--- config.mk ---
export PLATFORM = asap7
export DESIGN_NAME = axi_pattern_test_master
export DESIGN_NICKNAME = d
export VERILOG_FILES = /design/src/rtl/axi_pattern_test_master.sv
export SDC_FILE = /design/constraint.sdc
export NUM_CORES = 1
export LEC_CHECK = 0
export BUFFER_PORTS_ARGS = -buffer_cell BUFx2_ASAP7_75t_R
export CAP_MARGIN = 20
export CORE_UTILIZATION = 45
export CORNER = TC
export CTS_CLUSTER_DIAMETER = 10
export DETAILED_ROUTE_END_ITERATION = 12
export PLACE_DENSITY = 0.68
export SYNTH_ARGS = -nofsm -noshare
export SYNTH_HDL_FRONTEND = slang
export SYNTH_SLANG_ARGS = --single-unit
--- constraint.sdc ---
# times in ps, capacitances in fF
create_clock -name aclk -period 520 [get_ports aclk]
set_clock_uncertainty 15 [all_clocks]
set_input_delay 130 -clock aclk [delete_from_list [all_inputs] [get_ports aclk]]
set_output_delay 130 -clock aclk [all_outputs]
set_load 5 [all_outputs]
--- src/rtl/axi_pattern_test_master.sv ---
// ---------------------------------------------------------------------------
// axi_pattern_test_master
//
// Start-triggered AXI4 master for DDR-controller self-test. On an accepted
// start it writes a 2^A_WIDTH_TEST-byte region from address 0. It uses one of
// three data patterns: incrementing address, inverted address, or a 32-bit
// Galois LFSR. It then reads the region back and checks every beat for data,
// rlast and rresp. The write/read pair repeats NUM_PASSES times, then done
// is raised. Errors are counted and pulsed but never stop the test.
//
// Ports
//   aclk, aresetn       clock, asynchronous active-low reset
//   start, mode[1:0]    1-cycle start request (IDLE/DONE only), pattern select
//   busy, done          run in progress / run finished
//   pass_cnt[7:0]       completed write+read passes
//   aw*, w*, b*         AXI4 write address / data / response (bready tied 1)
//   ar*, r*             AXI4 read address / data (rready tied 1)
//   error, error_cnt    1-cycle pulse per faulty beat, saturating fault count
//
// Optional feature (macro AXI_TEST_ERR_CAPTURE_EN)
//   Adds first_err_addr, first_err_data and first_err_valid. They hold the
//   beat address and rdata of the first faulty read beat since the last start.
// ---------------------------------------------------------------------------
module axi_pattern_test_master #(
    parameter int          A_WIDTH_TEST = 26,
    parameter int          A_WIDTH      = 26,
    parameter int          D_WIDTH      = 16,
    parameter int          D_LEVEL      = 1,
    parameter logic [7:0]  WBURST_LEN   = 8'd7,
    parameter logic [7:0]  RBURST_LEN   = 8'd7,
    parameter int          NUM_PASSES   = 1,
    parameter logic [31:0] LFSR_SEED    = 32'hACE1ACE1
) (
    input  logic                 aclk,
    input  logic                 aresetn,
    input  logic                 start,
    input  logic [1:0]           mode,
    output logic                 busy,
    output logic                 done,
    output logic [7:0]           pass_cnt,
    output logic                 awvalid,
    input  logic                 awready,
    output logic [A_WIDTH-1:0]   awaddr,
    output logic [7:0]           awlen,
    output logic                 wvalid,
    input  logic                 wready,
    output logic                 wlast,
    output logic [D_WIDTH-1:0]   wdata,
    output logic [D_WIDTH/8-1:0] wstrb,
    input  logic                 bvalid,
    output logic                 bready,
    input  logic [1:0]           bresp,
    output logic                 arvalid,
    input  logic                 arready,
    output logic [A_WIDTH-1:0]   araddr,
    output logic [7:0]           arlen,
    input  logic                 rvalid,
    output logic                 rready,
    input  logic                 rlast,
    input  logic [1:0]           rresp,
    input  logic [D_WIDTH-1:0]   rdata,
`ifdef AXI_TEST_ERR_CAPTURE_EN
    output logic [A_WIDTH-1:0]   first_err_addr,
    output logic [D_WIDTH-1:0]   first_err_data,
    output logic                 first_err_valid,
`endif
    output logic                 error,
    output logic [15:0]          error_cnt
);

    typedef enum logic [2:0] {
        S_IDLE, S_AW, S_W, S_B, S_AR, S_R, S_DONE
    } state_t;

    localparam logic [31:0]      LFSR_TAPS   = 32'h80200003;
    localparam logic [A_WIDTH:0] ADDR_STEP   = {{A_WIDTH{1'b0}}, 1'b1} << D_LEVEL;
    localparam logic [7:0]       PASSES_LAST = 8'(NUM_PASSES - 1);

    // Galois LFSR, shifting right; taps folded in when bit 0 falls out.
    function automatic logic [31:0] lfsr_step(input logic [31:0] s);
        return s[0] ? ((s >> 1) ^ LFSR_TAPS) : (s >> 1);
    endfunction

    // Data for one beat. Mode 3 falls through to the incrementing pattern.
    function automatic logic [D_WIDTH-1:0] beat_pattern(input logic [1:0]         m,
                                                        input logic [A_WIDTH-1:0] a,
                                                        input logic [31:0]        l);
        logic [D_WIDTH-1:0] incr;
        logic [D_WIDTH-1:0] rep;
        incr = D_WIDTH'(a);
        for (int i = 0; i < D_WIDTH; i++) begin
            rep[i] = l[i % 32];
        end
        case (m)
            2'd1:    return ~incr;
            2'd2:    return rep;
            default: return incr;
        endcase
    endfunction

    state_t             state;
    logic [1:0]         mode_q;
    logic [A_WIDTH-1:0] w_addr;         // address of the current write beat
    logic [A_WIDTH-1:0] r_addr;         // address of the current read beat
    logic [A_WIDTH-1:0] awaddr_q;
    logic [A_WIDTH-1:0] araddr_q;
    logic [7:0]         w_beat;
    logic [7:0]         r_beat;
    logic               w_wrap;         // last write burst reached region end
    logic [31:0]        w_lfsr;
    logic [31:0]        r_lfsr;
    logic [7:0]         pass_cnt_q;
    logic               busy_q;
    logic               done_q;
    logic               error_q;
    logic [15:0]        error_cnt_q;
`ifdef AXI_TEST_ERR_CAPTURE_EN
    logic [A_WIDTH-1:0] first_err_addr_q;
    logic [D_WIDTH-1:0] first_err_data_q;
    logic               first_err_valid_q;
`endif

    // Next beat address carries one extra bit so that reaching the end of the
    // region is visible even when the region spans the whole address space.
    logic [A_WIDTH:0]   w_addr_nxt;
    logic [A_WIDTH:0]   r_addr_nxt;
    logic               w_end;
    logic               r_end;
    logic [D_WIDTH-1:0] r_expected;
    logic               r_last_exp;
    logic               rd_fault;
    logic               b_fault;

    assign w_addr_nxt = {1'b0, w_addr} + ADDR_STEP;
    assign r_addr_nxt = {1'b0, r_addr} + ADDR_STEP;
    assign w_end      = w_addr_nxt[A_WIDTH_TEST];
    assign r_end      = r_addr_nxt[A_WIDTH_TEST];
    assign r_expected = beat_pattern(mode_q, r_addr, r_lfsr);
    assign r_last_exp = (r_beat == RBURST_LEN);
    assign rd_fault   = (state == S_R) && rvalid &&
                        ((rdata != r_expected) || (rresp != 2'b00) || (rlast != r_last_exp));
    assign b_fault    = (state == S_B) && bvalid && (bresp != 2'b00);

    always_ff @(posedge aclk or negedge aresetn) begin
        if (!aresetn) begin
            state       <= S_IDLE;
            mode_q      <= 2'd0;
            w_addr      <= '0;
            r_addr      <= '0;
            awaddr_q    <= '0;
            araddr_q    <= '0;
            w_beat      <= 8'd0;
            r_beat      <= 8'd0;
            w_wrap      <= 1'b0;
            w_lfsr      <= LFSR_SEED;
            r_lfsr      <= LFSR_SEED;
            pass_cnt_q  <= 8'd0;
            busy_q      <= 1'b0;
            done_q      <= 1'b0;
            error_q     <= 1'b0;
            error_cnt_q <= 16'd0;
`ifdef AXI_TEST_ERR_CAPTURE_EN
            first_err_addr_q  <= '0;
            first_err_data_q  <= '0;
            first_err_valid_q <= 1'b0;
`endif
        end else begin
            // NOTE: every register here uses <= so all of them update from the
            // same pre-edge values; a blocking write would leak into later reads.
            case (state)
                S_IDLE, S_DONE: begin
                    if (start) begin
                        state       <= S_AW;
                        mode_q      <= mode;
                        busy_q      <= 1'b1;
                        done_q      <= 1'b0;
                        pass_cnt_q  <= 8'd0;
                        error_cnt_q <= 16'd0;
                        w_addr      <= '0;
                        r_addr      <= '0;
                        awaddr_q    <= '0;
                        araddr_q    <= '0;
                        w_beat      <= 8'd0;
                        r_beat      <= 8'd0;
                        w_lfsr      <= LFSR_SEED;
                        r_lfsr      <= LFSR_SEED;
`ifdef AXI_TEST_ERR_CAPTURE_EN
                        first_err_valid_q <= 1'b0;
                        first_err_addr_q  <= '0;
                        first_err_data_q  <= '0;
`endif
                    end
                end
                S_AW: begin
                    if (awready) state <= S_W;
                end
                S_W: begin
                    if (wready) begin
                        w_addr <= w_addr_nxt[A_WIDTH-1:0];
                        w_lfsr <= lfsr_step(w_lfsr);
                        if (w_beat == WBURST_LEN) begin
                            w_beat   <= 8'd0;
                            w_wrap   <= w_end;
                            awaddr_q <= w_addr_nxt[A_WIDTH-1:0];
                            state    <= S_B;
                        end else begin
                            w_beat <= w_beat + 8'd1;
                        end
                    end
                end
                S_B: begin
                    if (bvalid) state <= w_wrap ? S_AR : S_AW;
                end
                S_AR: begin
                    if (arready) state <= S_R;
                end
                S_R: begin
                    if (rvalid) begin
                        r_addr <= r_addr_nxt[A_WIDTH-1:0];
                        r_lfsr <= lfsr_step(r_lfsr);
                        if (r_last_exp) begin
                            r_beat   <= 8'd0;
                            araddr_q <= r_addr_nxt[A_WIDTH-1:0];
                            if (!r_end) begin
                                state <= S_AR;
                            end else begin
                                pass_cnt_q <= pass_cnt_q + 8'd1;
                                if (pass_cnt_q == PASSES_LAST) begin
                                    state  <= S_DONE;
                                    busy_q <= 1'b0;
                                    done_q <= 1'b1;
                                end else begin
                                    // Next pass: same region, same pattern sequence.
                                    state    <= S_AW;
                                    w_addr   <= '0;
                                    r_addr   <= '0;
                                    awaddr_q <= '0;
                                    araddr_q <= '0;
                                    w_lfsr   <= LFSR_SEED;
                                    r_lfsr   <= LFSR_SEED;
                                end
                            end
                        end else begin
                            r_beat <= r_beat + 8'd1;
                        end
                    end
                end
                default: state <= S_IDLE;
            endcase

            // Faults only occur in B or R, so they never collide with the
            // counter clear on start.
            error_q <= rd_fault || b_fault;
            if ((rd_fault || b_fault) && (error_cnt_q != 16'hFFFF)) begin
                error_cnt_q <= error_cnt_q + 16'd1;
            end
`ifdef AXI_TEST_ERR_CAPTURE_EN
            if (rd_fault && !first_err_valid_q) begin
                first_err_valid_q <= 1'b1;
                first_err_addr_q  <= r_addr;
                first_err_data_q  <= rdata;
            end
`endif
        end
    end

    // Valids decode straight from the state register. Address and data come
    // from registers that only move on a handshake, so they hold while stalled.
    assign awvalid   = (state == S_AW);
    assign wvalid    = (state == S_W);
    assign arvalid   = (state == S_AR);
    assign wlast     = (state == S_W) && (w_beat == WBURST_LEN);
    assign wdata     = beat_pattern(mode_q, w_addr, w_lfsr);
    assign wstrb     = '1;
    assign awaddr    = awaddr_q;
    assign araddr    = araddr_q;
    assign awlen     = WBURST_LEN;
    assign arlen     = RBURST_LEN;
    assign bready    = 1'b1;
    assign rready    = 1'b1;
    assign busy      = busy_q;
    assign done      = done_q;
    assign pass_cnt  = pass_cnt_q;
    assign error     = error_q;
    assign error_cnt = error_cnt_q;
`ifdef AXI_TEST_ERR_CAPTURE_EN
    assign first_err_addr  = first_err_addr_q;
    assign first_err_data  = first_err_data_q;
    assign first_err_valid = first_err_valid_q;
`endif

endmodule

==> flow_summary_export.csv, run 1 <==
group,metric,value,unit
clocking,clockRootBuffer,"BUFx4",
drt,routed_wl,4049,um
layout,layout-drive-gt1-share,28.66,%
timing,finalWorstSetupSlack,-0.8083,ps
power_and_ir_drop,peakVddDrop,0.004279,V
synthesis,synth_compound_area_share,22.38,%
synthesis,yosys.area.top_type,"DFFASRHQNx1",
placed_design,gp_congestion,0.5461,
drt,firstDrtPassIters,4,
worst_setup_path,r2r_cells,11,
worst_setup_path,crit_path_end,"wdata[7]",
synthesis,ys_ff_latch,217,
run,drv_cap,0,
synthesis,synthSimpleGateAreaFrac,19.91,%
synthesis,synth_top_area_share,44.45,%
timing,slew_headroom,9.723,%
outcome,status,"finished with violations",
timing,whs,1.264,ps
synthesis,ys_seq_area_share,44.45,%
floorplanning,ios,150,
drt,routedWlPerCell,2.230,um
timing,finalSetupViolations,1,
worst_setup_path,worstPathRequired,375,ps
drt,num_vias,13420,
power_and_ir_drop,p_per_area,11270,mW/mm^2
worst_setup_path,max_stage_delay,75,ps
grt,grt_max_degree,93,
grt,grt_overflow_total,0,
floorplanning,core-area,404.6,um^2
worst_setup_path,cpMaxStageDelayCell,"DFFASRHQNx1",
synthesis,synthDistinctLibCells,36,
placed_design,preCtsSetupSlack,15.78,ps
floorplanning,rows,74,
clocking,htree_levels,1,
worst_setup_path,worstSetupPathDepth,6,
worst_setup_path,crit_start,"mode_q[0]$_DFFE_PN0P_",
synthesis,syn_area_per_cell,0.1410,um^2
clocking,cts_tree,"done",
timing,worst_slew_pin_slew,288.9,ps
clocking,clock_latency,102,ps
timing,hold_violations,0,
timing,period_share,100.2,%
worst_setup_path,r2r_start,"mode_q[0]$_DFFE_PN0P_",
worst_setup_path,cp_max_fo,63,
layout,fin_util,52.84,%
synthesis,netlist_area,185.1,um^2
drt,postRouteAntennaNets,0,
worst_hold_path,hp-class,"in2async",
worst_setup_path,path_cells,"BUFx10, NAND2x2, AOI21x1, AO21x1, OAI21x1, BUFx2",
floorplanning,die_y,22.28,um
worst_setup_path,reg2reg_slack,8,ps
worst_setup_path,critical_path_buf_inv_count,2,
grt,track_usage,9.629,%
clocking,clock_path_buffers,3,
synthesis,synth.most_common_cell,"DFFASRHQNx1",
layout,n_antenna_cell,0,
grt,grt_pass1_wl,6356,um
floorplanning,initial_core_util,45.74,%
timing,rsz0062_at_grt,"yes",
timing,slew_violations,0,
placed_design,io_buffers,129,
power_and_ir_drop,p_leak,159.5,nW
synthesis,synth-xor-area-share,5.633,%
worst_setup_path,crit_path_end_kind,"output port",
floorplanning,die_w,22.28,um
floorplanning,die-area,496.4,um^2
synthesis,synthArstFlopShare,100.0,%
worst_setup_path,path_class,"reg2out",
worst_setup_path,cp-start-kind,"flip-flop",
drt,drt_iter0_drc,336,
timing,fmax,1920,MHz
clocking,clk_pin_slew,16,ps
timing,fin_crit,520.8,ps
synthesis,synthTopCellsByCount,"DFFASRHQNx1, AO21x1, INVx1, BUFx2, NAND2x1",
placed_design,hpwl,2883,um
worst_setup_path,critPathArrivalTime,376,ps
drt,route.detailed.drc,0,
layout,fin_nets,1678,
outcome,violations,"negative setup slack",
synthesis,synth_comb_area_leader,"compound AO/OA/AOI/OAI gates",
synthesis,ys_warn_count,1,
synthesis,synthAdderAreaFrac,0,%
power_and_ir_drop,power,2.410,mW
clocking,cts_buffers,27,
worst_setup_path,path_delay_family,"flip-flops",
synthesis,synth_ff_type,"DFFASRHQNx1",
layout,area_delta_synth_final,15.51,%
worst_setup_path,r2r_end,"error_cnt[9]$_DFFE_PN0P_",
grt,grt_pass1_vias,11870,
synthesis,synth_cells,1313,
synthesis,ys_top_cells_by_area,"DFFASRHQNx1, AO21x1, BUFx2, NAND2x1, OAI21x1",
clocking,cts.sinks,217,
drt,via_per_inst,7.388,
state kept, by name (all words and copies together), names as in the netlist, 2 cells and up:
signal / flops
w_addr: 26
r_addr: 26
awaddr: 26
r_beat: 8
pass_cnt: 8
w_lfsr: 32
w_beat: 8
araddr: 26
r_lfsr: 32
error_cnt: 16
state: 3
mode_q: 2
how the worst min path moves through the flow:
stage / start / endpoint / slack, ps / cells after the start
floorplan: r_lfsr[25]$_DFFE_PN0P_ / r_lfsr[25]$_DFFE_PN0P_ / 39 / 1
global placement: r_lfsr[18]$_DFFE_PN0P_ / r_lfsr[18]$_DFFE_PN0P_ / 41 / 1
detailed placement: r_lfsr[25]$_DFFE_PN0P_ / r_lfsr[25]$_DFFE_PN0P_ / 41 / 1
CTS: aresetn / awaddr[12]$_DFFE_PN0P_ / 20 / 1
global route: aresetn / awaddr[12]$_DFFE_PN0P_ / 1 / 1
finish: aresetn / awaddr[9]$_DFFE_PN0P_ / 1 / 1
where the power goes:
group	leakage (nW)	internal, mW	switching, mW
clock	10.3	0.273	0.182
sequential	33.6	0.560	0.140
combinational	116	0.553	0.701
what timing repair did:
action	in CTS	in global routing
gates resized for setup	1	1
hold buffers	0	0
pin swaps	0	1
setup endpoints to repair	2	6
setup buffers	1	4
final cells by class:
cell class	instances	area, um^2
Clock buffer	47	7.465
Clock inverter	3	0.2187
Fill cell	2148	190.8
Inverter	137	6.007
Multi-Input combinational cell	848	88.78
Sequential cell	217	82.26
Tap cell	148	4.316
Tie cell	237	10.37
Timing Repair Buffer	179	14.38
per-stage QoR:
| step | setup TNS [ps] | area, um^2 | cells |
|---|---|---|---|
| after floorplan | -16.26 | 195.4 | 1548 |
| after global placement | 0 | 205.6 | 1761 |
| after detailed placement | 0 | 205.6 | 1761 |
| after CTS | 0 | 213.4 | 1812 |
| after global routing | -14.98 | 213.8 | 1816 |
| final | -0.8083 | 213.8 | 1816 |
layer usage:
metal	global-route usage (%)	wire length (um)	vias up
M1	-	-	4906
M4	2.223	402	115
M7	0	0	-
M5	1.584	93	0
M3	19.13	1974	807
M2	24.12	1579	7588
M6	0	0	0
cell usage in the layout, fill, tap and decap left out, types with 3 or more instances in the layout:
cell type    count
TIELOx1         10
AO221x1          6
OR4x1           20
OR5x1           12
AOI21x1          6
OAI21x1         66
INVx3            3
INVx1          136
XOR2x2          35
DFFASRHQNx1    217
BUFx4            3
OA21x2          37
OAI22x1         22
AND2x2          66
NAND3x1          3
NOR2x1          40
BUFx10           8
AO21x1         159
NAND2x1         87
AO32x1          17
XNOR2x2         30
NOR3x1           4
OA31x2           6
OR2x2           32
AND3x1          47
TIEHIx1        227
AND4x1          28
OR3x1           61
BUFx2          135
BUFx8           31
BUFx6f           6
BUFx3           43
AOI22x1         15
OA211x2         36
AO22x1           4
logic make-up (layout without fill, tap and decap cells):
logic type / after synthesis / in the layout
buf+inv: 246 / 366
xor+xnor: 65 / 65
flops: 217 / 217
compound gates: 380 / 380
other cells: 2 / 237
simple gates: 403 / 403
(Power assumes the default switching activity.)
==> inputs of run 2 (changes only) <==
- CORE_MARGIN: default -> 1.2
==> run 2 against run 1 <==
  * The run now ends clean
  * Cell area increased by 0.69%
  * Clock power increased by 8.1%
  * Sequential share of layout area decreased by 0.26 points
  * Register-to-register slack improved by 3 ps
  * Count of clock-buffer cells in the layout increased by 3
  * Global-route usage decreased by 0.23 points
  * Sequential cell count unchanged
  * Non-clock buffer count increased by 7
  * Die area increased by 3.6%
  * Combinational power about the same
  * Sequential power about the same
  * Final cell count increased by 0.44%
  * Critical endpoint is now wdata[15]
  * Highest routed layer unchanged
==> flow_summary_export.csv, run 2 (same netlist as run 1, synthesis figures left out) <==
group,metric,value,unit
layout,fill_cells,2197,
grt,grt_overflow_total,0,
power_and_ir_drop,p_per_area,11410,mW/mm^2
layout,fin_nets,1686,
run,drv_cap,0,
timing,hold_violations,0,
layout,n_antenna_cell,0,
drt,routed_wl,4091,um
timing,slew_headroom,47.10,%
clocking,htree_levels,1,
worst_setup_path,crit_path_end_kind,"output port",
layout,layout-drive-gt1-share,29.06,%
worst_setup_path,cp_max_fo,45,
clocking,clk_pin_slew,15,ps
grt,track_usage,9.400,%
layout,area_delta_synth_final,16.31,%
placed_design,io_buffers,129,
clocking,clock_path_buffers,3,
grt,grt_pass1_wl,6346,um
worst_setup_path,worstPathRequired,375,ps
power_and_ir_drop,p_sw,1.028,mW
worst_hold_path,hp-class,"in2async",
grt,grt_max_degree,55,
drt,firstDrtPassIters,5,
grt,grt_pass1_vias,11970,
timing,period_share,98.62,%
layout,fin_util,53.35,%
placed_design,place_area,205.8,um^2
drt,via_per_inst,7.342,
placed_design,hpwl,2982,um
layout,top_regs,"r_lfsr (32), w_lfsr (32)",
drt,num_vias,13390,
worst_setup_path,critPathArrivalTime,368,ps
layout,layout_common_cells,"TIEHIx1, DFFASRHQNx1, AO21x1",
timing,worst_slew_pin_slew,169.3,ps
power_and_ir_drop,switching_share,41.86,%
layout,design_area,215.3,um^2
worst_setup_path,path_class,"reg2out",
floorplanning,die_y,22.68,um
power_and_ir_drop,power,2.457,mW
floorplanning,die_w,22.68,um
layout,final_common_cell,"TIEHIx1",
placed_design,gp_congestion,0.5474,
clocking,clock_latency,105,ps
placed_design,preCtsSetupSlack,25.42,ps
timing,fmax,1950,MHz
timing,rsz0062_at_grt,"no",
power_and_ir_drop,p_seq_share,28.6,%
timing,tns,0,ps
floorplanning,core-area,403.5,um^2
power_and_ir_drop,p_int,1.428,mW
drt,route.detailed.drc,0,
drt,drt_iter0_drc,310,
power_and_ir_drop,p_clk_share,20.0,%
outcome,status,"complete, no violations",
floorplanning,die-area,514.4,um^2
clocking,cts_tree,"done",
timing,finalSetupViolations,0,
power_and_ir_drop,combPwrFrac,51.4,%
worst_setup_path,cp-start-kind,"flip-flop",
floorplanning,ios,150,
power_and_ir_drop,p_leak,161.8,nW
timing,finalWorstSetupSlack,7.181,ps
clocking,clockRootBuffer,"BUFx4",
timing,fin_crit,512.8,ps
clocking,cts.sinks,217,
drt,routedWlPerCell,2.243,um
floorplanning,rows,74,
floorplanning,initial_core_util,45.87,%
power_and_ir_drop,peakVddDrop,0.004324,V
clocking,cts_buffers,28,
drt,postRouteAntennaNets,0,
timing,slew_violations,0,
run 2: final timing paths:
check	slack [ps]	from	endpoint	cells after the start
min	21	aresetn	awaddr[9]$_DFFE_PN0P_	2
min reg2reg	40	r_lfsr[18]$_DFFE_PN0P_	r_lfsr[18]$_DFFE_PN0P_	1
max reg2reg	11	mode_q[0]$_DFFE_PN0P_	error_cnt[9]$_DFFE_PN0P_	12
max in group asynchronous	309	aresetn	w_lfsr[31]$_DFFE_PN1P_	3
min in group aclk	40	r_lfsr[18]$_DFFE_PN0P_	r_lfsr[18]$_DFFE_PN0P_	1
max	7	mode_q[0]$_DFFE_PN0P_	wdata[15]	6
run 2: per-layer routing:
metal	wire length, um	global-route usage (%)	vias up
M4	408	2.251	120
M3	2020	19.08	823
M2	1538	22.73	7526
M1	-	-	4922
M6	0	0	0
M7	0	0	-
M5	124	1.855	0
run 2: timing repair:
| action | 4_1_cts | 5_1_grt |
|---|---|---|
| gates resized for setup | 10 | 6 |
| hold endpoints to repair | 0 | 2 |
| endpoints found under the setup margin | 16 | 18 |
| pin swaps | 0 | 1 |
| setup buffers | 0 | 5 |
| hold buffers | 0 | 1 |
run 2: stage by stage:
stage          std cells  hold WS, ps
2_1_floorplan       1548        38.88
6_report            1824        20.80
5_1_grt             1824        16.89
3_3_place_gp        1767        40.24
4_1_cts             1818        9.688
3_5_place_dp        1767        40.82
run 2: power groups by stage:
stage / Sequential [mW] / Combinational [mW] / Clock (mW)
4_1_cts: 0.705 / 1.25 / 0.498
5_1_grt: 0.711 / 1.32 / 0.516
3_5_place_dp: 0.713 / 1.24 / 0
2_1_floorplan: 0.677 / 1.08 / 0
3_3_place_gp: 0.711 / 1.23 / 0
6_report: 0.702 / 1.26 / 0.492
run 2: cell type report:
type	count	area, um^2	area share (%)
clock buffer	50	8.384	3.895
clock inverter	1	0.07290	0.03387
inverter	137	6.036	2.804
multi-input combinational	848	88.78	41.24
sequential	217	82.26	38.21
tap	148	4.316	2.005
tie	237	10.37	4.816
timing repair buffer	186	15.05	6.990
run 2: worst max-delay path, cell delays in order (launching register included):
cell and delay, ps:
DFFASRHQNx1 67, BUFx10 38, BUFx16f 30, NAND2x1 15, OA211x2 38, AO21x1 24
BUFx2 28
==> inputs of run 3 (changes only) <==
- ABC_CLOCK_PERIOD_IN_PS: default -> 520
- CORE_UTILIZATION: 45 -> 26
- PLACE_DENSITY: 0.68 -> default
==> run 3 against run 2 <==
  * Via count grew 0.30%
  * Register-to-register slack gained 2 ps
  * Power shrank 2.1%
  * Largest power group unchanged
  * Cell area grew 0.63%
  * Die area grew 64%
  * Wire length grew 11%
  * Fmax grew 1.0%
  * First-iteration DRC count grew 35%
  * Sequential power is essentially flat
  * Sequential share of layout area shrank 0.24 points
  * Critical path depth grew 3
==> flow_summary_export.csv, run 3 (same netlist as run 1, synthesis figures left out) <==
group,metric,value,unit
drt,wl_m4,383,um
floorplanning,core-area,704.4,um^2
drt,wl_m2,1845,um
power_and_ir_drop,p_int,1.342,mW
timing,fmax,1970,MHz
worst_setup_path,r2r_cells,9,
power_and_ir_drop,p_per_area,11100,mW/mm^2
timing,worst_slew_pin_slew,187.6,ps
layout,layout_common_cells,"TIEHIx1, DFFASRHQNx1, AO21x1",
drt,via_per_inst,7.076,
worst_setup_path,path_cells,"OR5x1, OR5x1, OR5x1, OR3x1, OR3x1, OR3x2, OR3x1, XOR2x2, AO22x2",
layout,fin_nets,1674,
timing,period_share,97.61,%
drt,dr_wl_m3,2179,um
worst_setup_path,crit_path_end_kind,"flip-flop",
drt,routedWlPerCell,2.382,um
drt,highest_layer,"M5",
drt,drt_iter0_drc,420,
power_and_ir_drop,p_seq_share,29.2,%
worst_setup_path,critPathArrivalTime,554,ps
layout,top_regs,"r_lfsr (32), w_lfsr (32)",
grt,grt_pass1_vias,12080,
worst_setup_path,worstPathRequired,567,ps
worst_setup_path,cp_max_fo,6,
clocking,htree_levels,1,
worst_hold_path,hp-class,"in2async",
worst_setup_path,r2r_end,"awaddr[25]$_DFFE_PN0P_",
grt,grt_pass1_wl,6950,um
layout,final_common_cell,"TIEHIx1",
worst_setup_path,reg2reg_slack,12,ps
floorplanning,die_y,29.08,um
timing,slew_violations,0,
clocking,clock_path_buffers,3,
timing,rsz0062_at_grt,"no",
placed_design,placed_cells,1870,
clocking,clock_latency,85,ps
floorplanning,die-area,845.6,um^2
drt,num_vias,13430,
timing,slew_headroom,41.36,%
layout,fin_util,30.75,%
layout,layout-drive-gt1-share,27.91,%
clocking,post-cts-setup-buffers,0,
drt,postRouteAntennaNets,0,
worst_setup_path,path_class,"reg2reg",
clocking,hold_buffers,0,
grt,grt_overflow_total,0,
placed_design,gp_congestion,0.5693,
layout,fin_cells,1898,
clocking,cts.sinks,217,
clocking,clk_pin_slew,16,ps
power_and_ir_drop,p_leak,159.7,nW
placed_design,preCtsSetupSlack,19.18,ps
grt,track_usage,6.233,%
placed_design,hpwl,3337,um
placed_design,io_buffers,129,
worst_setup_path,cp-start-kind,"flip-flop",
floorplanning,initial_core_util,26.27,%
timing,finalSetupViolations,0,
drt,firstDrtPassIters,4,
floorplanning,rows,98,
power_and_ir_drop,peakVddDrop,0.002973,V
layout,n_antenna_cell,0,
power_and_ir_drop,switching_share,44.17,%
layout,area_delta_synth_final,17.04,%
power_and_ir_drop,p_sw,1.062,mW
worst_setup_path,cpMaxStageDelayCell,"OR5x1",
timing,whs,30.93,ps
timing,fin_crit,507.6,ps
timing,finalWorstSetupSlack,12.45,ps
clocking,clockRootBuffer,"BUFx8",
run,drv_cap,0,
floorplanning,ios,150,
clocking,cts_buffers,17,
floorplanning,die_w,29.08,um
worst_setup_path,r2r_start,"w_addr[5]$_DFFE_PN0P_",
worst_setup_path,max_stage_delay,64,ps
drt,routed_wl,4521,um
power_and_ir_drop,combPwrFrac,52.6,%
clocking,cts_tree,"done",
outcome,status,"complete, no violations",
drt,route.detailed.drc,0,
timing,hold_violations,0,
power_and_ir_drop,p_clk_share,18.2,%
grt,grt_max_degree,76,
==> run 3: final cells by class <==
cell class,instances,area (um^2)
tie cells,237,10.37
clock inverters,9,1.866
fillers,3275,487.8
inverters,137,5.992
multi-input cells,848,88.78
flip-flops and latches,217,82.26
clock buffers,19,5.395
well taps,246,7.173
repair buffers,185,14.78
==> run 3: worst max path at each step <==
stage	from	to	slack [ps]	cells past startpoint
3_5_place_dp	w_addr[5]$_DFFE_PN0P_	awaddr[25]$_DFFE_PN0P_	19	9
2_1_floorplan	w_addr[1]$_DFFE_PN0P_	awaddr[25]$_DFFE_PN0P_	-16	11
6_report	w_addr[5]$_DFFE_PN0P_	awaddr[25]$_DFFE_PN0P_	12	9
5_1_grt	mode_q[0]$_DFFE_PN0P_	wdata[6]	1	6
4_1_cts	mode_q[0]$_DFFE_PN0P_	wdata[1]	4	6
3_3_place_gp	w_addr[5]$_DFFE_PN0P_	awaddr[25]$_DFFE_PN0P_	21	9
==> run 3: power by group through the flow <==
stage	sequential [mW]	combinational (mW)	clock, mW
after floorplan	0.677	1.08	0
after global placement	0.709	1.26	0
after detailed placement	0.711	1.27	0
after CTS	0.703	1.27	0.444
after global routing	0.712	1.33	0.458
final	0.702	1.26	0.438
==> run 3: layer usage <==
metal,global-route usage (%),vias up
M4,1.601,101
M7,0,-
M3,12.32,677
M2,15.35,7767
M6,0,0
M1,-,4886
M5,1.145,0
==> run 3: what timing repair did <==
action / CTS / global route
endpoints found under the setup margin: 1 / 14
pin swaps: 0 / 3
gates resized for setup: 1 / 3
==> run 3: worst max-delay path, delay by kind of cell, from the launching register on <==
family / cells / cell delay, ps
xor+xnor: 1 / 39
compound gates: 1 / 20
flops: 1 / 62
simple gates: 7 / 346
==> run 3: stage by stage <==
stage | setup TNS [ps] | area [um^2] | total power, mW
2_1_floorplan | -16.26 | 195.4 | 1.756
3_3_place_gp | 0 | 209.2 | 1.964
3_5_place_dp | 0 | 209.2 | 1.978
4_1_cts | 0 | 216.6 | 2.419
5_1_grt | 0 | 216.6 | 2.497
6_report | 0 | 216.6 | 2.404
